==> src/rtl/i2c_arbiter_n.sv <==
// i2c_arbiter_n: N-master arbiter for the shared I2C bus, fixed-priority
// or round-robin, with ownership held until the owner drops its request.
// Ports: clk, reset (async, active-high), req[N_MASTERS], grant[N_MASTERS],
//        master_sel[SEL_W] (0 = idle, i+1 = master i), busy, timeout.
// Optional macro I2C_ARB_TIMEOUT_EN adds a grant-length watchdog that
// revokes and masks an owner after TIMEOUT_CYCLES cycles; else timeout = 0.
module i2c_arbiter_n #(
    parameter int N_MASTERS      = 4,
    parameter int SEL_W          = 3,
    parameter int RR_MODE        = 0,
    parameter int TIMEOUT_CYCLES = 65535
) (
    input  logic                 clk,
    input  logic                 reset,
    input  logic [N_MASTERS-1:0] req,
    output logic [N_MASTERS-1:0] grant,
    output logic [SEL_W-1:0]     master_sel,
    output logic                 busy,
    output logic                 timeout
);

    localparam int IDX_W = (N_MASTERS > 1) ? $clog2(N_MASTERS) : 1;

    if ((1 << SEL_W) <= N_MASTERS) begin : g_bad_sel
        $error("SEL_W too narrow for N_MASTERS");
    end
    if (TIMEOUT_CYCLES < 1 || TIMEOUT_CYCLES > 65536) begin : g_bad_tmo
        $error("TIMEOUT_CYCLES must fit a 16-bit counter");
    end

    typedef enum logic {
        S_IDLE,
        S_OWN
    } state_t;

    state_t               state;
    logic [IDX_W-1:0]     owner;
    logic [IDX_W-1:0]     rr_ptr;
    logic [N_MASTERS-1:0] elig;
    logic                 found;
    logic [IDX_W-1:0]     winner;
    logic [IDX_W-1:0]     scan_idx;

`ifdef I2C_ARB_TIMEOUT_EN
    localparam logic [15:0] LIMIT = 16'(TIMEOUT_CYCLES - 1);

    logic [15:0]          wd_cnt;
    logic [N_MASTERS-1:0] mask;

    // A revoked master stays ineligible until it lets go of req.
    assign elig = req & ~mask;
`else
    assign elig    = req;
    assign timeout = 1'b0;
`endif

    // Scan order: index 0 upward, or starting just after the last winner.
    always_comb begin
        found    = 1'b0;
        winner   = '0;
        scan_idx = '0;
        for (int k = 0; k < N_MASTERS; k++) begin
            if (RR_MODE != 0) begin
                scan_idx = IDX_W'((int'(rr_ptr) + 1 + k) % N_MASTERS);
            end else begin
                scan_idx = IDX_W'(k);
            end
            if (!found && elig[scan_idx]) begin
                found  = 1'b1;
                winner = scan_idx;
            end
        end
    end

    always_ff @(posedge clk or posedge reset) begin
        if (reset) begin
            state      <= S_IDLE;
            owner      <= '0;
            rr_ptr     <= IDX_W'(N_MASTERS - 1);
            grant      <= '0;
            master_sel <= '0;
            busy       <= 1'b0;
`ifdef I2C_ARB_TIMEOUT_EN
            wd_cnt     <= '0;
            mask       <= '0;
            timeout    <= 1'b0;
`endif
        end else begin
`ifdef I2C_ARB_TIMEOUT_EN
            timeout <= 1'b0;
            mask    <= mask & req;
`endif
            unique case (state)
                S_IDLE: begin
                    if (found) begin
                        state      <= S_OWN;
                        owner      <= winner;
                        rr_ptr     <= winner;
                        grant      <= N_MASTERS'(1) << winner;
                        master_sel <= SEL_W'(winner) + SEL_W'(1);
                        busy       <= 1'b1;
`ifdef I2C_ARB_TIMEOUT_EN
                        wd_cnt     <= '0;
`endif
                    end
                end
                S_OWN: begin
                    // Release returns to idle; the next grant needs
                    // another edge, which gives the turnaround cycle.
                    if (int'(owner) >= N_MASTERS || !req[owner]) begin
                        state      <= S_IDLE;
                        grant      <= '0;
                        master_sel <= '0;
                        busy       <= 1'b0;
`ifdef I2C_ARB_TIMEOUT_EN
                    end else if (wd_cnt == LIMIT) begin
                        state       <= S_IDLE;
                        grant       <= '0;
                        master_sel  <= '0;
                        busy        <= 1'b0;
                        timeout     <= 1'b1;
                        mask[owner] <= 1'b1;
                    end else begin
                        wd_cnt <= wd_cnt + 16'd1;
`endif
                    end
                end
                default: begin
                    state      <= S_IDLE;
                    grant      <= '0;
                    master_sel <= '0;
                    busy       <= 1'b0;
                end
            endcase
        end
    end

endmodule

==> config.mk <==
export PLATFORM = ihp-sg13g2
export DESIGN_NAME = i2c_arbiter_n
export DESIGN_NICKNAME = d
export VERILOG_FILES = /design/src/rtl/i2c_arbiter_n.sv
export SDC_FILE = /design/constraint.sdc
export NUM_CORES = 1
export LEC_CHECK = 0
export BUFFER_PORTS_ARGS = -buffer_cell sg13g2_buf_1
export CAP_MARGIN = 25
export CORE_AREA = 18 18 81 84
export DETAILED_ROUTE_END_ITERATION = 8
export DIE_AREA = 0 0 99 102
export MAX_ROUTING_LAYER = Metal4
export PLACE_DENSITY = 0.53
export SLEW_MARGIN = 20
export SYNTH_ARGS = -nofsm -noshare
export SYNTH_HDL_FRONTEND = slang
export SYNTH_SLANG_ARGS = --single-unit
==> constraint.sdc <==
create_clock -name clk -period 1.6 [get_ports clk]
set_input_delay 0.08 -clock clk [delete_from_list [all_inputs] [get_ports clk]]
set_output_delay 0.08 -clock clk [all_outputs]
set_load 0.005 [all_outputs]
After elaboration in Yosys (flattened, before gate mapping)
Cells that the tools add are included.
- input bits: 6
- word-level logic and storage cells: 40
- output and inout port bits: 9
- register bits after elaboration: 11
- $add $sub $neg: 1
- reductions and logical operators: 8
- shifts and indexed selects: 1
- bitwise operators: 1
- mux-type cells: 21
- equal/unequal tests: 2
- order comparisons: 1
- operator list (cell ; number):
    1-bit two-way mux ; 10
    4-bit two-way mux ; 2
    4-bit case mux with 2 select lines ; 1
    3-bit two-way mux ; 2
    3-bit case mux with 2 select lines ; 1
    2-bit two-way mux ; 2
    2-bit != test (second input constant) ; 2
    1-bit case mux with 2 select lines ; 2
    2-bit AND reduction ; 2
    1-bit by 2-bit << shifter with 4-bit output (first input constant) ; 1
    2-bit by 1-bit adder with 3-bit output (second input constant) ; 1
    1-bit logical AND ; 3
    1-bit zero test ; 3
    2-bit by 3-bit < comparator with 1-bit output (second input constant) ; 1
    1-bit binary-select mux with 2-bit select ; 1
    1-bit inverter ; 1

Longest topological paths before layout
Gate-level depths: netlist of the first run.
- depth in word-level cells: 13
- mapped depth: 5
- depth with buffers taken out: 4

Least setup slack after synthesis of the first run
No wires, ideal clock.
- path kind: register to register
- start: register owner[0]
- end: register grant[0]
- cell stages (with the launch flop): 5
- period minus slack after synthesis: 0.814 ns
- slack: 0.786 ns
- buffers on the path: 0
- data required time: 1.477 ns
- arrival: 0.690 ns
- library setup time: 0.123 ns
- cells stage by stage: dfrbpq_1 -> mux2_1 -> a22oi_1 -> nand2b_1 -> o21ai_1
- cells in the longest elaborated chain, start to end: 4
- RTL lines (what ; line ; RTL):
    start: declaration ; 37 ; logic [IDX_W-1:0] owner;
    start signal: assignment ; 97 ; owner <= winner;
    1-bit binary-select mux with 2-bit select ; 110 ; if (int'(owner) >= N_MASTERS || !req[owner]) begin
    1-bit two-way mux (implied by the code) ; 110 ;
    2-bit != test (no line) ; -- ;
    2-bit AND reduction (no line) ; -- ;
    end signal: assignment ; 99 ; grant <= N_MASTERS'(1) << winner;
    end: declaration ; 16 ; output logic [N_MASTERS-1:0] grant,
Every way passes these cells. The select of a mux whose other input is x is not followed.
A chain may end at the register's enable or synchronous reset.

Worst setup path in the final report of the first run
Ends and elaborated chain as after synthesis.

==> results.yml, run 1 <==
status:
  status: "finished clean"
grt:
  grtUsageTotal: 0.0376
  grt_pass1_vias: 442
  grt_pass1_wl_mm: 2.89
  antenna_found_initial: 0
  grt_max_degree: 9
  overflow: 0
routing:
  wl_per_cell_um: 23.6
  dr_wl_metal4_um: 0
  num_vias: 415
  drtIter0Drc: 41
  wl_mm: 1.82
  dr_wl_metal3_um: 803
  ant_nets: 0
  routed_via_density: 5.39
  drc_errors: 0
  drt_first_pass_iters: 3
  metal2_length_mm: 1.01
synthesis:
  yosys_most_used_dff: "dfrbpq_1"
  ys_seq_area_frac: 0.505
  yosysMostFrequentCell: "o21ai_1"
  synth_top_area_frac: 0.505
  ys_types: 16
  ys_warn_count: 1
  syn_avg_cell_area_sq_um: 15.7
  synthesis.nets: 68
  ys_seq_elements: 10
  synth_area_leaders: "dfrbpq_1 (50%), o21ai_1 (10%), mux2_1 (5.6%), nand2b_1 (4.7%), inv_1 (4.5%)"
  yosys.area.top_type: "dfrbpq_1"
  syn_area_sq_um: 971
  synthTopCellsByCount: "o21ai_1 (11), dfrbpq_1 (10), inv_1 (8)"
  synthCells: 62
min_path:
  hold_path_class: "in2async"
setup_path:
  crit_type: "reg2reg"
  reg2regPathDepth: 4
  path_cells: "mux2_1 > a22oi_1 > nand2b_1 > o21ai_1"
  cp.required_ps: 1640
  critPathCaptureType: "register"
  cp.arrival_ps: 990
  cpMaxStageDelayCell: "a22oi_1"
  crit_fanout: 7
  start_kind: "register"
  max_stage_delay_ps: 250
clock_network:
  cts_setup_buffers: 0
  clk_path_buf_depth: 2
  cts_tree: "built"
  holdBufCountCts: 0
  cts_resized: 0
  h-tree-depth: 1
  clockRootBuffer: "buf_2"
  insertion_delay_ps: 160
  cts_sinks: 10
  clkTransAtPathRegs_ps: 60
  cts_buffers: 3
sta:
  setup-tns-final_ps: 0
  period_minus_slack_ps: 950
  setup_violations: 0
  timing.fmax_mhz: 1050
  tightest_slew_ps: 298
  hold_violations: 0
  fin_crit_sh: 0.594
  fanout_violations: 0
  rsz0062_at_grt: "false"
  worst_clock_skew_ps: 4.71
  slew_viol_final: 0
  slew_headroom: 0.881
placement:
  place_hpwl_mm: 1.43
  finalWeightedCongestion: 0.559
  port-buffer-count: 13
power_and_ir_drop:
  pwr_density_cell_nw_per_um2: 790
  p_total_w: 0.000844
  leakage_nw: 185
  peakVddDrop_uv: 6030
floorplanning:
  ioPinCount: 15
  die_y_um: 102
  initial_core_util: 0.242
  core_sq_um: 4010
  fp.dieW_um: 99
  num_rows: 17
  taps: 0
  dieArea_sq_um: 10100
run:
  drv_cap: 0
cells_and_area:
  drive_above_1_share: 0.0519
  postLayoutCoreUtil: 0.267
  antennaDiodeCount: 0
  synthToLayoutAreaGrowth_pct: 10.1
  n_fill_cell: 289
  multi_input_area_sq_um: 392
  final_nets: 85
  regArea_sq_um: 490
layout make-up:
class	instances	share of cell area
Sequential cell	10	0.458
Tie cell	1	0.00679
Inverter	8	0.0407
Multi-Input combinational cell	40	0.367
Clock buffer	3	0.0255
Timing Repair Buffer	15	0.102
flip-flops by register name, indices dropped and copies added (netlist names):
signal      cells
busy            1
master_sel      2
grant           4
owner           2
state           1
power by group:
part	switching, W	internal, W	total (W)
Combinational	0.000107	0.000124	0.000232
Sequential	0.0000490	0.000473	0.000522
Clock	0.0000521	0.0000373	0.0000896
Total	0.000208	0.000635	0.000844
per-layer routing:
| metal | global-route usage | share of wire |
|---|---|---|
| Metal3 | 0.0405 | 0.44 |
| Metal5 | - | 0 |
| Metal4 | 0 | 0 |
| Metal2 | 0.0715 | 0.56 |
critical path: cells and delay by family, from the launching register on:
| kind | cells | cell delay, ps |
|---|---|---|
| muxes | 1 | 180 |
| AOI/OAI and AO/OA | 2 | 290 |
| and+or+nand+nor | 1 | 140 |
| DFF | 1 | 220 |
path summary, 6_finish.rpt:
check / from / to / slack (ps)
setup / recovery: owner[0] / grant[0] / 650
min in group clk: req[0] / grant[0] / 190
hold reg to reg: master_sel[1] / master_sel[1] / 310
hold / removal: reset / owner[0] / 160
max in group asynchronous: reset / state / 1150
setup reg to reg: owner[0] / grant[0] / 650
cells by family after synthesis:
family                 count (synthesis)  share of synthesized area
other                                  1                    0.00748
AND/OR/NAND/NOR                       19                      0.164
flip-flops                            10                      0.505
AO/OA/AOI/OAI                         17                      0.163
multiplexers                           4                     0.0766
buffers and inverters                 11                     0.0841
through the flow:
step	cells	area, sq um	setup slack, ps	hold WS (ps)
CTS	77	1070	648	163
finish	77	1070	650	164
global route	77	1070	576	160
floorplan	62	971	786	199
global placement	74	1040	694	297
detailed placement	74	1040	667	300
layout by cell type, fill, tap and decap left out:
cell       n
mux2_1     3
nor3_1     2
a22oi_1    2
a21oi_1    4
inv_1      8
and2_1     2
buf_1     15
tielo      1
nor2b_1    3
nand2b_1   5
nand2_1    1
o21ai_1   11
dfrbpq_1  10
mux2_2     1
buf_2      3
nor2_1     6
Power figures use the tool's default switching activity.
==> inputs of run 2 (changes only) <==
ABC_AREA = 1   (was unset)
clock period = 0.9 ns   (was 1.6 ns; I/O delays follow)
==> run 2 against run 1 <==
Against the previous run:
- routed wire length down 13%
- worst setup slack worse by 540 ps
- register-to-register slack worse by 540 ps
- critical path type unchanged
- critical endpoint unchanged
- largest power group unchanged
- highest routed layer is now Metal4
- cell count up 10%
- non-clock buffer count up 4
- clock power up 71%
- synthesized cell count up 8.1%
- largest cell class unchanged
- global-route usage down 0.17 points
- sequential share of layout area down 0.61 points
==> results.yml, run 2 <==
floorplanning:
  initial_core_util: 0.237
  die_y_um: 102
  ioPinCount: 15
  taps: 0
  dieArea_sq_um: 10100
  core_sq_um: 4010
  num_rows: 17
  fp.dieW_um: 99
sta:
  rsz0062_at_grt: "false"
  fin_crit_sh: 0.880
  setup-tns-final_ps: 0
  timing.fmax_mhz: 1260
  setup_violations: 0
  whs_ps: 143
  slew_headroom: 0.955
  slew_viol_final: 0
  hold_violations: 0
  period_minus_slack_ps: 792
  worst_clock_skew_ps: 3.16
  fanout_violations: 0
  tightest_slew_ps: 113
  layout_setup_ws_ps: 108
routing:
  ant_nets: 0
  drc_errors: 0
  routed_via_density: 5.11
  wl_per_cell_um: 18.6
  wl_mm: 1.58
  num_vias: 434
  drtIter0Drc: 50
  drt_first_pass_iters: 4
setup_path:
  path_cells: "nor2_1 > nor2b_1 > nand2_1 > nand3_1 > buf_2 > nand3_1 > nand2_1"
  critPathCaptureType: "register"
  worstReg2RegEnd: "grant[0]"
  cp_num_buf_inv: 1
  crit_fanout: 6
  cp.arrival_ps: 830
  cpLargestDelayFamily: "simple AND/OR/NAND/NOR gates"
  start_kind: "register"
  max_stage_delay_ps: 220
  reg2regPathDepth: 7
  r2r_setup_slack_ps: 110
  cpMaxStageDelayCell: "dfrbpq_1"
  crit_type: "reg2reg"
  timing.rr.start: "owner[0]"
  cp.required_ps: 940
synthesis:
  synth_area_leaders: "dfrbpq_1 (52%), nand2_1 (14%), nand3_1 (8.6%), inv_1 (5.7%), a21oi_1 (3.8%)"
  yosysMostFrequentCell: "nand2_1"
  ys_types: 16
  yosys_most_used_dff: "dfrbpq_1"
  synthTopCellsByCount: "nand2_1 (18), dfrbpq_1 (10), inv_1 (10)"
  syn_avg_cell_area_sq_um: 14.2
  synthCells: 67
  ys_seq_area_frac: 0.515
  syn_area_sq_um: 951
  ys_warn_count: 1
  synthesis.nets: 73
  yosys.area.top_type: "dfrbpq_1"
  ys_seq_elements: 10
  synth_top_area_frac: 0.515
min_path:
  hp-start: "req[3]"
  min_delay_path_depth: 4
  hold_end: "grant[3]"
  hold_path_class: "in2reg"
power_and_ir_drop:
  netSwitchingFraction: 0.264
  pwr_density_cell_nw_per_um2: 1430
  comb_power_share: 0.310
  clockPowerShare: 0.099
  peakVddDrop_uv: 3180
  p_seq_frac: 0.591
  switchingPower_w: 0.000408
  p_int_w: 0.00114
  leakage_nw: 183
cells_and_area:
  top_register: "grant"
  reg_top3: "grant (4), master_sel (2), owner (2)"
  final_common_cell: "nand2_1"
  n_fill_cell: 293
  antennaDiodeCount: 0
  synthToLayoutAreaGrowth_pct: 13.9
  largest_reg_flops: 4
  drive_above_1_share: 0.0941
  final_cell_mix: "nand2_1 (18), buf_1 (16), inv_1 (10), dfrbpq_1 (10), nand3_1 (9)"
  final_nets: 93
placement:
  port-buffer-count: 13
  place_hpwl_mm: 1.34
  dpl_worst_slack_ps: 10.7
  finalWeightedCongestion: 0.576
clock_network:
  clk_path_buf_depth: 2
  cts_sinks: 10
  holdBufCountCts: 0
  clkTransAtPathRegs_ps: 60
  insertion_delay_ps: 160
  clockRootBuffer: "buf_2"
  cts_tree: "built"
  h-tree-depth: 1
  cts_buffers: 3
status:
  status: "finished clean"
grt:
  overflow: 0
  grt_pass1_vias: 475
  grt_max_degree: 9
  antenna_found_initial: 0
  grtUsageTotal: 0.0359
  grt_pass1_wl_mm: 2.87
run:
  drv_cap: 0
## run 2: cell types whose count changed after synthesis, sizes merged
cell    previous run  this run
inv                8        10
and2               2         0
nor2b              3         1
nor3               2         1
o21ai             11         1
nand3              0         9
nor2               6         4
nand2b             5         3
buf                3         4
mux2               4         0
a22oi              2         0
nand2              1        19
## run 2: metal layers
metal,up-vias,track usage,share of wire,wire length (um)
Metal1,247,-,-,-
Metal2,179,0.0668,0.53,833
Metal3,8,0.0398,0.46,729
Metal4,0,0,0.013,21
Metal5,-,-,0,0
## run 2: worst max-delay path by stage
stage                   from       end  slack (ps)  depth (start not counted)
detailed placement  owner[0]  grant[0]          10                          7
CTS                 owner[0]  grant[0]         110                          7
floorplan           owner[0]  grant[0]         190                          8
global route        owner[0]  grant[2]           5                          7
global placement    owner[0]  grant[0]          50                          7
finish              owner[0]  grant[0]         110                          7
## run 2: worst reg2reg max path, stage delays in order, from the launching register on
cell and delay [ps]:
dfrbpq_1 220, nor2_1 50, nor2b_1 50, nand2_1 70
nand3_1 60, buf_2 110, nand3_1 80, nand2_1 40
## run 2: logic make-up (layout without fill, tap and decap cells)
family,after synthesis,count (layout),share of synthesized area
AND/OR/NAND/NOR,37,37,0.317
flip-flops,10,10,0.515
AO/OA/AOI/OAI,5,5,0.0477
buffers and inverters,14,32,0.113
other,1,1,0.00763
## run 2: power by group through the flow
stage	combinational, W	clock [W]	sequential, W
CTS	0.000490	0.000161	0.000918
floorplan	0.000343	0	0.000917
finish	0.000480	0.000153	0.000915
detailed placement	0.000457	0	0.000932
global route	0.000561	0.000178	0.000935
global placement	0.000457	0	0.000926
## run 2: final cells by class
| class | count | area [sq um] | share of cell area |
|---|---|---|---|
| Inverter | 10 | 54.4 | 0.0503 |
| Clock buffer | 3 | 27.2 | 0.0251 |
| Timing Repair Buffer | 19 | 158 | 0.146 |
| Sequential cell | 10 | 490 | 0.452 |
| Tie cell | 1 | 7.26 | 0.00670 |
| Multi-Input combinational cell | 42 | 347 | 0.320 |
## run 2: per-stage QoR
| stage | utilization | instances | cell area, sq um | total power (W) |
|---|---|---|---|---|
| 2_1_floorplan | - | 67 | 951 | 0.00126 |
| 3_3_place_gp | 0.259 | 80 | 1040 | 0.00138 |
| 3_5_place_dp | 0.259 | 80 | 1040 | 0.00139 |
| 4_1_cts | 0.270 | 85 | 1080 | 0.00157 |
| 5_1_grt | 0.270 | 85 | 1080 | 0.00167 |
| 6_report | 0.270 | 85 | 1080 | 0.00155 |
## run 2: repair_timing
item	CTS	global route
gates resized for setup	0	0
setup endpoints to repair	1	0
setup buffers	2	0
==> inputs of run 3 (changes only) <==
ABC_CLOCK_PERIOD_IN_PS = 900   (was unset)
REMOVE_ABC_BUFFERS = 1   (was unset)
==> run 3 against run 2 <==
Against the previous run:
- clock power grew 6%
- critical path depth grew 1
- core utilization grew 0.77 points
- via count grew 1.8%
- worst hold slack lost 10 ps
- routed wire length grew 3.9%
- sequential share of layout area shrank 0.93 points
- clock-buffer cell count is the same
- clock skew is essentially flat
- sequential power grew 1%
- critical endpoint is now busy
- largest cell class unchanged
- highest routed layer unchanged
==> results.yml, run 3 (synthesized netlist as in run 2, its figures left out) <==
status:
  status: "finished clean"
grt:
  grt_max_degree: 9
  overflow: 0
  grtUsageTotal: 0.0373
  antenna_found_initial: 0
  grt_pass1_wl_mm: 2.97
  grt_pass1_vias: 485
floorplanning:
  num_rows: 17
  die_y_um: 102
  ioPinCount: 15
  fp.dieW_um: 99
  taps: 0
  initial_core_util: 0.237
  core_sq_um: 4010
  dieArea_sq_um: 10100
cells_and_area:
  final_common_cell: "buf_1"
  top_register: "grant"
  final_cell_mix: "buf_1 (17), nand2_1 (15), inv_1 (10), nand3_1 (9), dfrbpq_1 (8)"
  regArea_sq_um: 494
  antennaDiodeCount: 0
  fin_cells: 86
  n_fill_cell: 285
  final_nets: 94
  drive_above_1_share: 0.163
  largest_reg_flops: 4
  multi_input_area_sq_um: 361
  synthToLayoutAreaGrowth_pct: 17.2
  reg_top3: "grant (4), master_sel (2), owner (2)"
sta:
  tightest_slew_ps: 219
  rsz0062_at_grt: "true"
  timing.fmax_mhz: 1230
  slew_viol_final: 0
  fanout_violations: 0
  hold_violations: 0
  setup_violations: 0
  period_minus_slack_ps: 815
  slew_headroom: 0.913
  fin_crit_sh: 0.905
  setup-tns-final_ps: 0
  worst_clock_skew_ps: 3.05
routing:
  wl_per_cell_um: 19.1
  drc_errors: 0
  drt_first_pass_iters: 4
  routed_via_density: 5.14
  drtIter0Drc: 71
  wl_mm: 1.65
  num_vias: 442
  ant_nets: 0
clock_network:
  holdBufCountCts: 0
  cts_sinks: 10
  insertion_delay_ps: 160
  cts_tree: "built"
  clkTransAtPathRegs_ps: 60
  clockRootBuffer: "buf_2"
  clk_path_buf_depth: 2
  cts_buffers: 3
  h-tree-depth: 1
power_and_ir_drop:
  pwr_density_cell_nw_per_um2: 1460
  peakVddDrop_uv: 6730
  leakage_nw: 183
placement:
  finalWeightedCongestion: 0.580
  dp_cells: 79
  port-buffer-count: 13
  place_hpwl_mm: 1.28
setup_path:
  crit_fanout: 5
  start_kind: "register"
  critPathCaptureType: "register"
  cp.arrival_ps: 870
  crit_type: "reg2reg"
  cp.required_ps: 950
run:
  drv_cap: 0
min_path:
  hold_path_class: "in2reg"
-- run 3: cell count changes in the layout (fill, tap and decap cells not counted), sizes merged --
cell,delta
buf,+1
-- run 3: layer usage --
layer,wire (um),GRT usage,part of all wire,vias up
Metal4,22,0,0.013,0
Metal2,825,0.0672,0.50,187
Metal5,0,-,0,-
Metal1,-,-,-,249
Metal3,797,0.0431,0.48,6
-- run 3: worst max-delay path, cell delays in order (launching register included) --
cell	delay, ps
dfrbpq_2	210
inv_1	50
nand2_2	50
nand2_2	50
nand3_1	100
buf_4	110
buf_1	70
nand2_1	30
nand2_1	40
-- run 3: area by class of cell --
type | instances | area share
Tie cell | 1 | 0.00651
Timing Repair Buffer | 20 | 0.153
Multi-Input combinational cell | 42 | 0.324
Sequential cell | 10 | 0.443
Inverter | 10 | 0.0489
Clock buffer | 3 | 0.0244
-- run 3: worst paths after layout --
check	from	end	slack, ps	depth (start not counted)
worst max-delay path	owner[0]	busy	90	8
worst min-delay path	req[0]	owner[1]	130	4
worst max register to register	owner[0]	busy	90	8
worst min register to register	busy	busy	290	2
max in group asynchronous	reset	state	510	3
min in group asynchronous	reset	owner[1]	260	2
-- run 3: power breakdown --
part / internal (W) / switching, W
Clock: 0.0000665 / 0.0000953
Sequential: 0.000859 / 0.0000676
Combinational: 0.000257 / 0.000280
-- run 3: timing repair --
| item | CTS | global route |
|---|---|---|
| setup buffers | 2 | 2 |
| gates resized for setup | 0 | 6 |
| endpoints found under the setup margin | 2 | 4 |
| pin swaps | 0 | 2 |
-- run 3: stage by stage --
stage	area, sq um	util	hold WS, ps	worst slack [ps]	power, W
after global placement	1030	0.257	280	48.7	0.00138
after CTS	1080	0.270	134	94.1	0.00159
after floorplan	898	-	193	134	0.00118
after global routing	1110	0.278	151	1.78	0.00175
after detailed placement	1030	0.257	283	8.80	0.00139
final	1110	0.278	133	85.3	0.00163
